### src/rtl/vid_timing_gen.sv
// Video timing generator: free-running horizontal/vertical counters with
// porch/sync FSMs producing registered sync, blanking and start pulses.
//
// Ports:
//   rfr_clk     - pixel clock, rising edge active
//   reset_n     - asynchronous active-low reset
//   en          - timing advance enable; when low everything holds
//   pixel_cnt   - horizontal position, 0..H_TOTAL-1
//   line_cnt    - vertical position, 0..V_TOTAL-1
//   video_on    - high inside the active area
//   hsync       - horizontal sync, HS_POL when asserted
//   vsync       - vertical sync, VS_POL when asserted
//   line_start  - one-cycle pulse while pixel_cnt == 0
//   frame_start - one-cycle pulse while pixel_cnt == 0 and line_cnt == 0
module vid_timing_gen #(
    parameter int unsigned H_ACTIVE = 1280,
    parameter int unsigned H_FP     = 110,
    parameter int unsigned H_SYNC   = 40,
    parameter int unsigned H_BP     = 220,
    parameter int unsigned V_ACTIVE = 720,
    parameter int unsigned V_FP     = 5,
    parameter int unsigned V_SYNC   = 5,
    parameter int unsigned V_BP     = 20,
    parameter bit          HS_POL   = 1'b1,
    parameter bit          VS_POL   = 1'b1
) (
    input  logic        rfr_clk,
    input  logic        reset_n,
    input  logic        en,
    output logic [11:0] pixel_cnt,
    output logic [11:0] line_cnt,
    output logic        video_on,
    output logic        hsync,
    output logic        vsync,
    output logic        line_start,
    output logic        frame_start
);

    localparam int unsigned H_TOTAL = H_ACTIVE + H_FP + H_SYNC + H_BP;
    localparam int unsigned V_TOTAL = V_ACTIVE + V_FP + V_SYNC + V_BP;

    if (H_TOTAL > 4096 || V_TOTAL > 4096 || H_FP == 0 || H_SYNC == 0 || H_BP == 0 ||
        V_FP == 0 || V_SYNC == 0 || V_BP == 0) begin : g_param_check
        $error("vid_timing_gen: illegal timing parameters");
    end

    localparam logic [11:0] HLast     = 12'(H_TOTAL - 1);
    localparam logic [11:0] VLast     = 12'(V_TOTAL - 1);
    localparam logic [11:0] HFrontBeg = 12'(H_ACTIVE);
    localparam logic [11:0] HSyncBeg  = 12'(H_ACTIVE + H_FP);
    localparam logic [11:0] HBackBeg  = 12'(H_ACTIVE + H_FP + H_SYNC);
    localparam logic [11:0] VFrontBeg = 12'(V_ACTIVE);
    localparam logic [11:0] VSyncBeg  = 12'(V_ACTIVE + V_FP);
    localparam logic [11:0] VBackBeg  = 12'(V_ACTIVE + V_FP + V_SYNC);

    typedef enum logic [1:0] {H_ACT, H_FRONT, H_SYNCP, H_BACK} h_state_e;
    typedef enum logic [1:0] {V_ACT, V_FRONT, V_SYNCP, V_BACK} v_state_e;

    h_state_e    h_state_q, h_state_d;
    v_state_e    v_state_q, v_state_d;
    logic        started_q, started_d;
    logic [11:0] pix_q, pix_d;
    logic [11:0] line_q, line_d;
    logic        video_on_q, video_on_d;
    logic        hsync_q, hsync_d;
    logic        vsync_q, vsync_d;
    logic        line_start_q, line_start_d;
    logic        frame_start_q, frame_start_d;
    logic        pix_wrap;

    assign pix_wrap = (pix_q == HLast);

    // Counters and FSMs
    always_comb begin
        started_d = started_q;
        pix_d     = pix_q;
        line_d    = line_q;
        h_state_d = h_state_q;
        v_state_d = v_state_q;
        if (en) begin
            if (!started_q) begin
                // First enabled edge only arms the generator at (0,0).
                started_d = 1'b1;
                pix_d     = '0;
                line_d    = '0;
                h_state_d = H_ACT;
                v_state_d = V_ACT;
            end else begin
                if (pix_wrap) begin
                    pix_d  = '0;
                    line_d = (line_q == VLast) ? 12'd0 : line_q + 12'd1;
                end else begin
                    pix_d = pix_q + 12'd1;
                end

                case (h_state_q)
                    H_ACT:   if (pix_d == HFrontBeg) h_state_d = H_FRONT;
                    H_FRONT: if (pix_d == HSyncBeg)  h_state_d = H_SYNCP;
                    H_SYNCP: if (pix_d == HBackBeg)  h_state_d = H_BACK;
                    H_BACK:  if (pix_d == 12'd0)     h_state_d = H_ACT;
                    default: h_state_d = H_ACT;
                endcase

                // Vertical state only moves on pixel-wrap edges so vsync
                // changes coincide with pixel_cnt becoming 0.
                if (pix_wrap) begin
                    case (v_state_q)
                        V_ACT:   if (line_d == VFrontBeg) v_state_d = V_FRONT;
                        V_FRONT: if (line_d == VSyncBeg)  v_state_d = V_SYNCP;
                        V_SYNCP: if (line_d == VBackBeg)  v_state_d = V_BACK;
                        V_BACK:  if (line_d == 12'd0)     v_state_d = V_ACT;
                        default: v_state_d = V_ACT;
                    endcase
                end
            end
        end
    end

    // Outputs are registered from next-state values so they line up with
    // the counters they describe.
    always_comb begin
        video_on_d    = video_on_q;
        hsync_d       = hsync_q;
        vsync_d       = vsync_q;
        line_start_d  = line_start_q;
        frame_start_d = frame_start_q;
        if (en) begin
            video_on_d    = (pix_d < HFrontBeg) && (line_d < VFrontBeg);
            hsync_d       = (h_state_d == H_SYNCP) ? HS_POL : ~HS_POL;
            vsync_d       = (v_state_d == V_SYNCP) ? VS_POL : ~VS_POL;
            line_start_d  = (pix_d == 12'd0);
            frame_start_d = (pix_d == 12'd0) && (line_d == 12'd0);
        end
    end

    always_ff @(posedge rfr_clk or negedge reset_n) begin
        if (!reset_n) begin
            started_q     <= 1'b0;
            pix_q         <= '0;
            line_q        <= '0;
            h_state_q     <= H_ACT;
            v_state_q     <= V_ACT;
            video_on_q    <= 1'b0;
            hsync_q       <= ~HS_POL;
            vsync_q       <= ~VS_POL;
            line_start_q  <= 1'b0;
            frame_start_q <= 1'b0;
        end else begin
            started_q     <= started_d;
            pix_q         <= pix_d;
            line_q        <= line_d;
            h_state_q     <= h_state_d;
            v_state_q     <= v_state_d;
            video_on_q    <= video_on_d;
            hsync_q       <= hsync_d;
            vsync_q       <= vsync_d;
            line_start_q  <= line_start_d;
            frame_start_q <= frame_start_d;
        end
    end

    assign pixel_cnt   = pix_q;
    assign line_cnt    = line_q;
    assign video_on    = video_on_q;
    assign hsync       = hsync_q;
    assign vsync       = vsync_q;
    assign line_start  = line_start_q;
    assign frame_start = frame_start_q;

endmodule

### config.mk
export PLATFORM = ihp-sg13g2
export DESIGN_NAME = vid_timing_gen
export DESIGN_NICKNAME = d
export VERILOG_FILES = /design/src/rtl/vid_timing_gen.sv
export SDC_FILE = /design/constraint.sdc
export NUM_CORES = 1
export LEC_CHECK = 0
export ABC_AREA = 0
export BUFFER_PORTS_ARGS = -buffer_cell sg13g2_buf_2
export CAP_MARGIN = 20
export CORE_ASPECT_RATIO = 1.4
export CORE_UTILIZATION = 44
export DETAILED_ROUTE_END_ITERATION = 8
export SYNTH_ARGS = -nofsm -noshare
export SYNTH_HDL_FRONTEND = slang
export SYNTH_SLANG_ARGS = --single-unit
### constraint.sdc
create_clock -name rfr_clk -period 2.64 [get_ports rfr_clk]
set_clock_uncertainty 0.15 [all_clocks]
set_input_delay 0.264 -clock rfr_clk [delete_from_list [all_inputs] [get_ports rfr_clk]]
set_output_delay 0.264 -clock rfr_clk [all_outputs]
set_load 0.02 [all_outputs]
# Yosys cells after proc, flatten, opt, wreduce, memory -nomap -nowiden
# Index checks and enable logic that the tools add are counted.
[op_classes]
add_sub_neg = 2
n_lt_le_gt_ge = 2
eq_ne = 16
muxes = 28
n_reduce_logical = 8
[ops]
columns = ["operator", "n"]
rows = [
  ["2-to-1 mux 12 bit", 11],
  ["== test 12 x 10 -> 1 bit, second input constant", 4],
  ["== test 12 x 11 -> 1 bit, second input constant", 4],
  ["zero test 12 bit", 4],
  ["2-to-1 mux 2 bit", 13],
  ["adder 12 x 1 -> 12 bit, second input constant", 2],
  ["case mux 2 bit (4 select lines)", 2],
  ["== test 2 bit, second input constant", 6],
  ["< comparator 12 x 10 -> 1 bit, second input constant", 1],
  ["< comparator 12 x 11 -> 1 bit, second input constant", 1],
  ["== test 2 x 1 -> 1 bit, second input constant", 2],
  ["zero test 2 bit", 2],
  ["logical AND 1 bit", 2],
  ["2-to-1 mux 1 bit", 2],
]
[totals]
ff_bits = 34
in_bits = 3
elab_cells = 66

# Longest topological paths before layout
# Gate-level depths: netlist (run 1).
[depth]
ltp_word = 13
depth_mapped = 11
ltp_nobuf = 9

# Least setup slack after synthesis (run 1)
# OpenSTA, ideal clock, no wires.
[synth_path]
kind = "flip-flop to flip-flop"
startpoint = "reg pix_q[7], in the netlist pixel_cnt[7]"
endpoint = "reg vsync_q, in the netlist vsync"
arrival_time_ns = 1.663
setup_slack_ns = 0.700
stages_incl_launch_ff = 12
path_buffers = 2
path_cell_list = "dfrbpq_1 -> buf_8 -> nand3b_1 -> or3_1 -> buf_4 -> nor4_2 -> mux2_1 -> nor2_1 -> and2_1 -> nand4_1 -> a21o_1 -> o21ai_1"
[synth_between]
elab_chain_cells = 12
word_cells_on_any_way = 18
cone_classes = "eq/ne (5); mux (12); reduce/logical (1)"
[synth_lines]
columns = ["item", "line", "text"]
rows = [
  ["from (decl)", "62", "logic [11:0] pix_q, pix_d;"],
  ["from (signal assigned)", "150", "pix_q <= pix_d;"],
  ["== test 12 x 11 -> 1 bit *", "71", "assign pix_wrap = (pix_q == HLast);"],
  ["2-to-1 mux 12 bit", "89", "if (pix_wrap) begin"],
  ["2-to-1 mux 12 bit", "81", "if (!started_q) begin"],
  ["2-to-1 mux 12 bit", "80", "if (en) begin"],
  ["== test 12 x 10 -> 1 bit, or another cell as far along", "110", "V_SYNCP: if (line_d == VBackBeg) v_state_d = V_BACK;"],
  ["2-to-1 mux 2 bit, on equally long branches", "--", ""],
  ["case mux 2 bit (4 select lines)", "107", "case (v_state_q)"],
  ["2-to-1 mux 2 bit *", "106", "if (pix_wrap) begin"],
  ["2-to-1 mux 2 bit *", "81", ""],
  ["2-to-1 mux 2 bit *", "80", ""],
  ["== test 2 bit *", "130", "vsync_d = (v_state_d == V_SYNCP) ? VS_POL : ~VS_POL;"],
  ["2-to-1 mux 1 bit *", "130", ""],
  ["to (signal assigned)", "145", "vsync_q <= ~VS_POL;"],
  ["to (signal assigned)", "156", "vsync_q <= vsync_d;"],
  ["to (decl)", "66", "logic vsync_q, vsync_d;"],
]
# Mark *: on every way between the ends. The rest lies on a longest branch, timed or not. The select of a mux whose other input is x is not followed.
# A chain may end at the register's enable or synchronous reset.

# Worst setup path after layout (run 1)
[layout_path]
startpoint = "reg pix_q[6], in the netlist pixel_cnt[6]"
endpoint = "reg vsync_q, in the netlist vsync"
# The elaborated chain is that of the path after synthesis.

==> results of run 1 <==
[where the power goes]
part           internal, mW  switching, mW
logic                 0.138          0.232
clock network         0.131          0.130
registers             0.780         0.0666
total                  1.05          0.429
[cell usage in the layout (no fill, tap or decap), types with 2 or more instances in the layout]
master	instances
nand2_1	41
o21ai_1	38
dfrbpq_1	34
inv_1	32
buf_2	31
buf_1	28
nor2_1	19
nand3_1	16
a21oi_1	15
nor3_1	13
a22oi_1	12
a21o_1	12
nor4_1	11
and2_1	10
buf_4	9
nor2b_1	8
nand4_1	8
xnor2_1	7
nand2b_1	5
and4_1	5
mux2_1	5
nor4_2	5
or3_1	4
or4_1	3
nand3b_1	2
a221oi_1	2
and3_1	2
or2_1	2
[registers in the layout, summed over array words and instances, names as in the netlist]
signal       flops
frame_start      1
h_state_q        2
hsync            1
line_cnt        12
line_start       1
pixel_cnt       12
started_q        1
v_state_q        2
video_on         1
vsync            1
[critical path, stage by stage (launching register included)]
cell      delay (ns)
dfrbpq_1        0.25
nand3b_1        0.23
or3_1           0.30
nor4_2          0.24
mux2_1          0.24
nor2_1          0.12
and2_1          0.14
nand4_1         0.10
a21o_1          0.15
o21ai_1         0.09
[metal layers]
metal   vias up  routed length (microns)  GRT usage, %
Metal1     1300                        -             -
Metal2     1154                     5430          21.3
Metal3      110                     3760          10.3
Metal4        3                      926         0.981
Metal5        -                       13             0
[per-stage QoR]
step	cell area [sq um]	hold slack, ns
floorplan	4570	0.143
global placement	4810	0.132
detailed placement	4810	0.132
CTS	4970	0.0911
global route	4970	0.0817
finish	4970	0.0981
[logic make-up (layout without fill, tap and decap cells)]
kind of cell,Yosys count,after routing,synth area share (%)
AND/OR/NAND/NOR,158,158,33.0
XOR/XNOR,8,8,2.54
multiplexers,5,5,1.99
AO/OA/AOI/OAI,79,79,17.4
flip-flops,34,34,36.5
buffers and inverters,44,101,8.59
[cells in the mapped netlist (all sizes together)]
library cell / number / area [sq um]
or3: 4 / 50.8
buf: 17 / 243
mux2: 5 / 90.7
a21o: 12 / 152
nor4: 16 / 229
dfrbpq: 34 / 1670
o21ai: 38 / 345
or4: 4 / 59.9
nand3b: 2 / 25.4
or2: 3 / 29.0
nand3: 16 / 145
xor2: 1 / 14.5
a22oi: 12 / 130
a21oi: 15 / 136
nor3: 13 / 118
nand2: 42 / 308
and3: 2 / 25.4
xnor2: 7 / 102
and4: 5 / 72.6
nand2b: 5 / 45.4
nand4: 8 / 87.1
a221oi: 2 / 29.0
inv: 27 / 149
nor2: 20 / 149
and2: 10 / 90.7
nor2b: 8 / 72.6
[how the worst max path moves through the flow]
stage / from / cells after the start / slack (ns) / end
finish: pixel_cnt[6]$_DFF_PN0_ / 9 / 0.52 / vsync$_DFFE_PN0P_
global route: pixel_cnt[10]$_DFF_PN0_ / 9 / 0.35 / frame_start$_DFFE_PN0P_
CTS: pixel_cnt[6]$_DFF_PN0_ / 9 / 0.55 / frame_start$_DFFE_PN0P_
detailed placement: pixel_cnt[5]$_DFF_PN0_ / 9 / 0.57 / frame_start$_DFFE_PN0P_
global placement: pixel_cnt[0]$_DFF_PN0_ / 10 / 0.57 / frame_start$_DFFE_PN0P_
floorplan: pixel_cnt[7]$_DFF_PN0_ / 11 / 0.70 / vsync$_DFFE_PN0P_
[cell type report]
type	count	share of cell area, %
clock buffers	9	2.63
multi-input cells	250	50.5
flip-flops and latches	34	33.5
clock inverters	6	0.657
inverters	27	2.99
repair buffers	59	9.75
==> impl_metrics.env, run 1 <==
export IMPL_status="complete, no violations"
export IMPL_cts_setup_buffers=0
export IMPL_fillerInstances=632
export IMPL_drt_total_wl_microns=10100
export IMPL_worst_slack_ns=0.515
export IMPL_synth_fp_nets=331
export IMPL_postSynthCellCount=328
export IMPL_required_ns=2.60
export IMPL_rsz0062_at_grt="no"
export IMPL_wire_per_inst_microns=26.3
export IMPL_cts_htree_levels=3
export IMPL_fin_util_pct=49.6
export IMPL_die_area_sq_mm=0.0188
export IMPL_hpwl_microns=7950
export IMPL_hold_viol_final=0
export IMPL_clk_pin_slew_ns=0.04
export IMPL_dp_cells=370
export IMPL_ir_drop_uv=4060
export IMPL_instances_no_fill=385
export IMPL_setup_viol=0
export IMPL_grt_pass1_wl_microns=16000
export IMPL_multi_input_area_sq_mm=0.00251
export IMPL_startpoint_type="flop"
export IMPL_clk_insertion_delay_late_ns=0.24
export IMPL_fp_dieH_microns=156
export IMPL_leakage_nw=326
export IMPL_syn2layout_area_growth_pct=8.86
export IMPL_cts_resized=0
export IMPL_synth_warnings=1
export IMPL_tap_cells=0
export IMPL_path_class="flop to flop"
export IMPL_finalNetCount=384
export IMPL_max_freq_mhz=471
export IMPL_finalPower_mw=1.48
export IMPL_max_slew_margin_pct=88.5
export IMPL_syn_area_sq_mm=0.00457
export IMPL_rrSetupSlack_ns=0.52
export IMPL_viasPerCell=6.67
export IMPL_cts_hold_buf=0
export IMPL_rows=31
export IMPL_power_density_mw_per_mm2=297
export IMPL_reg2reg_depth=9
export IMPL_cp_arrival_ns=2.08
export IMPL_pin_count=32
export IMPL_crit_path_end_kind="flop"
export IMPL_drv_fanout=0
export IMPL_yosys_cell_types_count=35
export IMPL_grt_pass1_vias=2454
export IMPL_drive_gt1_share_pct=13.0
export IMPL_grt_ovfl_total=0
export IMPL_routabilityCongestion=0.490
export IMPL_maxCapViolations=0
export IMPL_synth_seq_area_share_pct=36.5
export IMPL_cts_buffers_inserted=9
export IMPL_ant_nets=0
export IMPL_setup_tns_ns=0
export IMPL_fp_dieW_microns=121
export IMPL_worstReg2RegEnd="vsync$_DFFE_PN0P_"
export IMPL_synth_area_per_cell_sq_um=13.9
export IMPL_crit_reg2reg_launch="pixel_cnt[6]$_DFF_PN0_"
export IMPL_clk_path_buf_depth=2
export IMPL_tritoncts="done"
export IMPL_fin_crit_ns=2.12
export IMPL_cts_root_buf="buf_4"
export IMPL_drtIter0Drc=195
export IMPL_crit_fanout=7
export IMPL_dp_slack_ns=0.568
export IMPL_ys_seq_elements=34
export IMPL_antenna_found_initial=0
export IMPL_start_util_pct=45.6
export IMPL_cts_sinks=34
export IMPL_hp_class="primary input to async pin"
export IMPL_vias=2567
export IMPL_first_pass_iters=4
export IMPL_min_period_over_period_pct=80.5
export IMPL_drcViolationCount=0
export IMPL_grt_total_usage_pct=7.84
export IMPL_grt_start_max_net_pins=9
export IMPL_register_area_sq_mm=0.00167
export IMPL_maxSlewViolCount=0
export IMPL_antenna_cells=0
export IMPL_coreArea_sq_mm=0.0100
export IMPL_portBuffers=31
export IMPL_tightest_slew_ns=0.289
Note: power is estimated with default switching activity, not from simulation.
==> run 2, diff against run 1 <==
==> constraint.sdc (replaced) <==
create_clock -name rfr_clk -period 2 [get_ports rfr_clk]
set_clock_uncertainty 0.15 [all_clocks]
set_input_delay 0.2 -clock rfr_clk [delete_from_list [all_inputs] [get_ports rfr_clk]]
set_output_delay 0.2 -clock rfr_clk [all_outputs]
set_load 0.02 [all_outputs]
==> run 2 against run 1 <==
Non-clock buffer count grew 37. Critical path type unchanged. Die area unchanged. Sequential cell count did not move. Core utilization is 3.7 points higher. Routed wire length increased by 5.3%. Total power increased by 36%. Count of clock-buffer cells in the layout unchanged. Critical path depth increased by 1. Via count is 10% higher. Setup slack worse by 0.43 ns.
==> impl_metrics.env, run 2 (synthesized netlist as in run 1, its figures left out) <==
export IMPL_routabilityCongestion=0.502
export IMPL_reg2reg_depth=10
export IMPL_grt_pass1_vias=2582
export IMPL_tightest_slew_ns=0.229
export IMPL_antenna_cells=0
export IMPL_finalNetCount=421
export IMPL_grt_start_max_net_pins=9
export IMPL_drtIter0Drc=247
export IMPL_tritoncts="done"
export IMPL_pin_count=32
export IMPL_die_area_sq_mm=0.0188
export IMPL_tap_cells=0
export IMPL_start_util_pct=45.6
export IMPL_crit_reg2reg_launch="pixel_cnt[7]$_DFF_PN0_"
export IMPL_drt_total_wl_microns=10700
export IMPL_path_class="flop to flop"
export IMPL_leakage_nw=307
export IMPL_routed_wl_metal4_microns=856
export IMPL_drv_fanout=0
export IMPL_antenna_found_initial=0
export IMPL_hpwl_microns=8280
export IMPL_maxCapViolations=0
export IMPL_cts_sinks=34
export IMPL_startpoint_type="flop"
export IMPL_required_ns=1.95
export IMPL_setup_viol=0
export IMPL_crit_fanout=4
export IMPL_clk_pin_slew_ns=0.04
export IMPL_hold_viol_final=0
export IMPL_cts_htree_levels=3
export IMPL_viasPerCell=6.69
export IMPL_final_common_cell="buf_1"
export IMPL_power_density_mw_per_mm2=376
export IMPL_worstReg2RegEnd="vsync$_DFFE_PN0P_"
export IMPL_cts_buffers_inserted=9
export IMPL_fp_dieW_microns=121
export IMPL_drive_gt1_share_pct=17.5
export IMPL_swShare_pct=29.0
export IMPL_wire_per_inst_microns=25.3
export IMPL_rows=31
export IMPL_clk_insertion_delay_late_ns=0.23
export IMPL_instances_no_fill=422
export IMPL_endpoint="vsync$_DFFE_PN0P_"
export IMPL_hold_slack_ns=0.0264
export IMPL_status="complete, no violations"
export IMPL_crit_start="pixel_cnt[7]$_DFF_PN0_"
export IMPL_grt_ovfl_total=0
export IMPL_fin_crit_ns=1.91
export IMPL_maxSlewViolCount=0
export IMPL_power_switching_uw=582
export IMPL_rrSetupSlack_ns=0.09
export IMPL_max_slew_margin_pct=90.9
export IMPL_rsz0062_at_grt="yes"
export IMPL_fp_dieH_microns=156
export IMPL_power_frac_seq_pct=55.9
export IMPL_grt_total_usage_pct=7.94
export IMPL_dp_cells=392
export IMPL_hp_class="primary input to flop"
export IMPL_pwr_share_clk_pct=17.0
export IMPL_cp_arrival_ns=1.87
export IMPL_coreArea_sq_mm=0.0100
export IMPL_clk_path_buf_depth=2
export IMPL_crit_path_end_kind="flop"
export IMPL_power_frac_comb_pct=27.1
export IMPL_ant_nets=0
export IMPL_vias=2823
export IMPL_ir_drop_uv=6300
export IMPL_max_freq_mhz=523
export IMPL_top_layer="Metal4"
export IMPL_wl_metal3_microns=3910
export IMPL_p_int_mw=1.43
export IMPL_drcViolationCount=0
export IMPL_syn2layout_area_growth_pct=17.0
export IMPL_cts_root_buf="buf_4"
export IMPL_final_cell_mix="59 x buf_1, 39 x nand2_1, 38 x o21ai_1, 36 x buf_2, 31 x inv_1"
export IMPL_grt_pass1_wl_microns=16600
export IMPL_portBuffers=31
export IMPL_first_pass_iters=4
export IMPL_setup_tns_ns=0
export IMPL_min_period_over_period_pct=95.6
export IMPL_wl_metal2_microns=5900
[run 2: cell count changes in the layout (fill, tap and decap cells not counted), sizes merged]
cell / previous run / this run
buf: 68 / 105
[run 2: power by group through the flow]
stage	sequential, mW	combinational [mW]	clock (mW)
after floorplan	1.16	0.287	0
after global placement	1.12	0.503	0
after detailed placement	1.12	0.506	0
after CTS	1.11	0.509	0.347
after global routing	1.13	0.607	0.378
final	1.12	0.545	0.342
[run 2: stage by stage]
stage          total power, mW  worst slack (ns)  instance area [sq um]  util [%]
2_1_floorplan             1.45            0.0602                   4570         -
3_3_place_gp              1.62            0.0353                   4970      49.6
3_5_place_dp              1.63            0.0400                   4970      49.6
4_1_cts                   1.97            0.0278                   5130      51.3
5_1_grt                   2.12           -0.0414                   5340      53.3
6_report                  2.01            0.0876                   5340      53.3
[run 2: worst min path at each step]
stage | slack [ns] | endpoint | start | cells past startpoint
after global placement | 0.13 | vsync$_DFFE_PN0P_ | vsync$_DFFE_PN0P_ | 2
after floorplan | 0.14 | h_state_q[1]$_DFF_PN0_ | h_state_q[1]$_DFF_PN0_ | 2
after detailed placement | 0.13 | vsync$_DFFE_PN0P_ | vsync$_DFFE_PN0P_ | 2
after global routing | 0.02 | pixel_cnt[2]$_DFF_PN0_ | en | 2
final | 0.03 | pixel_cnt[2]$_DFF_PN0_ | en | 2
after CTS | 0.02 | pixel_cnt[2]$_DFF_PN0_ | en | 2
[run 2: routing by layer]
layer / vias to the layer above / track usage (%)
Metal2: 1294 / 22.1
Metal4: 0 / 0.221
Metal1: 1378 / -
Metal3: 151 / 10.6
Metal5: - / 0
[run 2: timing repair]
item	CTS	global route
endpoints found under the setup margin	0	6
setup buffers	0	15
gates resized for setup	0	20
hold buffers	0	0
[run 2: worst max-delay path: stages, from the launching register on]
cell and delay, ns:
dfrbpq_1 0.19, nand3b_1 0.19, buf_1 0.13, nor4_2 0.18
nand3_1 0.17, a221oi_1 0.15, a21o_1 0.15, and2_1 0.13
nand4_1 0.10, a21o_1 0.16, o21ai_1 0.08
[run 2: layout make-up]
| class | instances | area (sq um) |
|---|---|---|
| sequential | 34 | 1670 |
| clock inverter | 6 | 32.7 |
| fill | 621 | 4670 |
| multi-input combinational | 250 | 2580 |
| inverter | 27 | 151 |
| clock buffer | 9 | 131 |
| timing repair buffer | 96 | 769 |
==> run 3, diff against run 2 <==
==> constraint.sdc (replaced) <==
create_clock -name rfr_clk -period 2.4 [get_ports rfr_clk]
set_clock_uncertainty 0.15 [all_clocks]
set_input_delay 0.24 -clock rfr_clk [delete_from_list [all_inputs] [get_ports rfr_clk]]
set_output_delay 0.24 -clock rfr_clk [all_outputs]
set_load 0.02 [all_outputs]
==> run 3 against run 2 <==
Worst hold slack better by 0.026 ns. Sequential share of layout area up 2.1 points. Final area down 6.7%. Largest power group unchanged. Count of clock-buffer cells in the layout unchanged. Via count down 5.8%. Highest routed layer is now Metal5. Global-route usage down 0.23 points. Setup slack better by 0.22 ns.
==> impl_metrics.env, run 3 (synthesized netlist as in run 1, its figures left out) <==
export IMPL_status="complete, no violations"
export IMPL_routed_wl_metal4_microns=1010
export IMPL_clk_insertion_delay_late_ns=0.23
export IMPL_p_int_mw=1.16
export IMPL_ir_drop_uv=2500
export IMPL_power_frac_seq_pct=56.5
export IMPL_drcViolationCount=0
export IMPL_startpoint_type="flop"
export IMPL_tap_cells=0
export IMPL_antenna_found_initial=0
export IMPL_setup_tns_ns=0
export IMPL_cp_arrival_ns=2.05
export IMPL_setup_viol=0
export IMPL_path_class="flop to flop"
export IMPL_power_frac_comb_pct=25.7
export IMPL_max_stage_delay_ns=0.29
export IMPL_hp_class="primary input to flop"
export IMPL_first_pass_iters=5
export IMPL_fp_dieH_microns=156
export IMPL_fin_crit_ns=2.09
export IMPL_rows=31
export IMPL_crit_path_end_kind="flop"
export IMPL_dp_slack_ns=0.339
export IMPL_swShare_pct=29.2
export IMPL_viasPerCell=6.87
export IMPL_fin_util_pct=49.8
export IMPL_maxSlewViolCount=0
export IMPL_cts_setup_buffers=0
export IMPL_pin_count=32
export IMPL_cts_root_buf="buf_4"
export IMPL_drive_gt1_share_pct=12.9
export IMPL_fillerInstances=611
export IMPL_tritoncts="done"
export IMPL_drv_fanout=0
export IMPL_wl_metal3_microns=3850
export IMPL_max_freq_mhz=477
export IMPL_grt_total_usage_pct=7.71
export IMPL_clk_path_buf_depth=2
export IMPL_min_period_over_period_pct=87.3
export IMPL_ant_nets=0
export IMPL_routabilityCongestion=0.500
export IMPL_crit_fanout=8
export IMPL_die_area_sq_mm=0.0188
export IMPL_pwr_share_clk_pct=17.7
export IMPL_antenna_cells=0
export IMPL_cts_htree_levels=3
export IMPL_vias=2658
export IMPL_wl_metal2_microns=5310
export IMPL_crit_reg2reg_launch="pixel_cnt[5]$_DFF_PN0_"
export IMPL_coreArea_sq_mm=0.0100
export IMPL_cts_hold_buf=0
export IMPL_required_ns=2.35
export IMPL_cts_resized=0
export IMPL_drt_total_wl_microns=10200
export IMPL_maxCapViolations=0
export IMPL_crit_start="pixel_cnt[5]$_DFF_PN0_"
export IMPL_tightest_slew_ns=0.278
export IMPL_hpwl_microns=8150
export IMPL_portBuffers=31
export IMPL_start_util_pct=45.6
export IMPL_hp_start="en"
export IMPL_finalNetCount=386
export IMPL_drtIter0Drc=271
export IMPL_max_slew_margin_pct=88.9
export IMPL_instances_no_fill=387
export IMPL_rsz0062_at_grt="no"
export IMPL_top_layer="Metal5"
export IMPL_grt_pass1_wl_microns=16000
export IMPL_cts_buffers_inserted=9
export IMPL_final_cell_mix="41 x nand2_1, 38 x o21ai_1, 34 x dfrbpq_1, 32 x inv_1, 31 x buf_2"
export IMPL_grt_start_max_net_pins=9
export IMPL_syn2layout_area_growth_pct=9.18
export IMPL_final_common_cell="nand2_1"
export IMPL_dp_cells=372
export IMPL_crit_path_top_delay_cell="or3_1"
export IMPL_leakage_nw=330
export IMPL_grt_pass1_vias=2487
export IMPL_worst_slack_ns=0.305
export IMPL_grt_ovfl_total=0
export IMPL_power_density_mw_per_mm2=328
export IMPL_path_cells="nand3b_1, or3_1, nor4_2, mux2_1, nor2_1, and2_1, nand4_1, a21o_1, o21ai_1"
export IMPL_clk_pin_slew_ns=0.04
export IMPL_wire_per_inst_microns=26.3
export IMPL_fp_dieW_microns=121
export IMPL_cts_sinks=34
export IMPL_hold_viol_final=0
export IMPL_power_switching_uw=477
## run 3: cell count changes in the layout (fill, tap and decap cells not counted), sizes merged
cell and change:
buf -35
## run 3: final cells by class
cell class                 instances  area, sq um  share of cell area [%]
sequential                        34         1670                    33.4
inverter                          27          149                    2.99
clock buffer                       9          131                    2.62
clock inverter                     6         32.7                   0.655
timing repair buffer              61          499                    10.0
multi-input combinational        250         2510                    50.3
## run 3: metrics by stage
step	cell area (sq um)	hold slack (ns)	power (mW)
3_3_place_gp	4820	0.131	1.35
3_5_place_dp	4820	0.130	1.35
5_1_grt	4980	0.0317	1.72
6_report	4980	0.0524	1.63
4_1_cts	4980	0.0367	1.64
2_1_floorplan	4570	0.143	1.20
## run 3: worst paths after layout
| check | endpoint | slack [ns] | cells past startpoint |
|---|---|---|---|
| max | vsync$_DFFE_PN0P_ | 0.31 | 9 |
| min | pixel_cnt[2]$_DFF_PN0_ | 0.05 | 2 |
| max reg2reg | vsync$_DFFE_PN0P_ | 0.31 | 9 |
| min reg2reg | vsync$_DFFE_PN0P_ | 0.14 | 2 |
| max in group asynchronous | line_cnt[4]$_DFF_PN0_ | 1.47 | 3 |
| min in group asynchronous | frame_start$_DFFE_PN0P_ | 0.08 | 1 |
## run 3: routing by layer
layer	track usage [%]	vias up
Metal3	10.3	158
Metal5	0	-
Metal4	0.466	5
Metal2	21.3	1184
Metal1	-	1311
## run 3: critical path, delay by kind of cell (launching register included)
family	cells	cell delay [ns]
muxes	1	0.23
DFF	1	0.25
AOI/OAI and AO/OA	2	0.23
and+or+nand+nor	6	1.10
## run 3: power groups by stage
stage               registers, mW  logic, mW  clock network, mW
floorplan                   0.966      0.239                  0
global placement            0.931      0.415                  0
detailed placement          0.934      0.417                  0
CTS                         0.924      0.421              0.299
global route                0.937      0.466              0.318
finish                      0.924      0.420              0.290
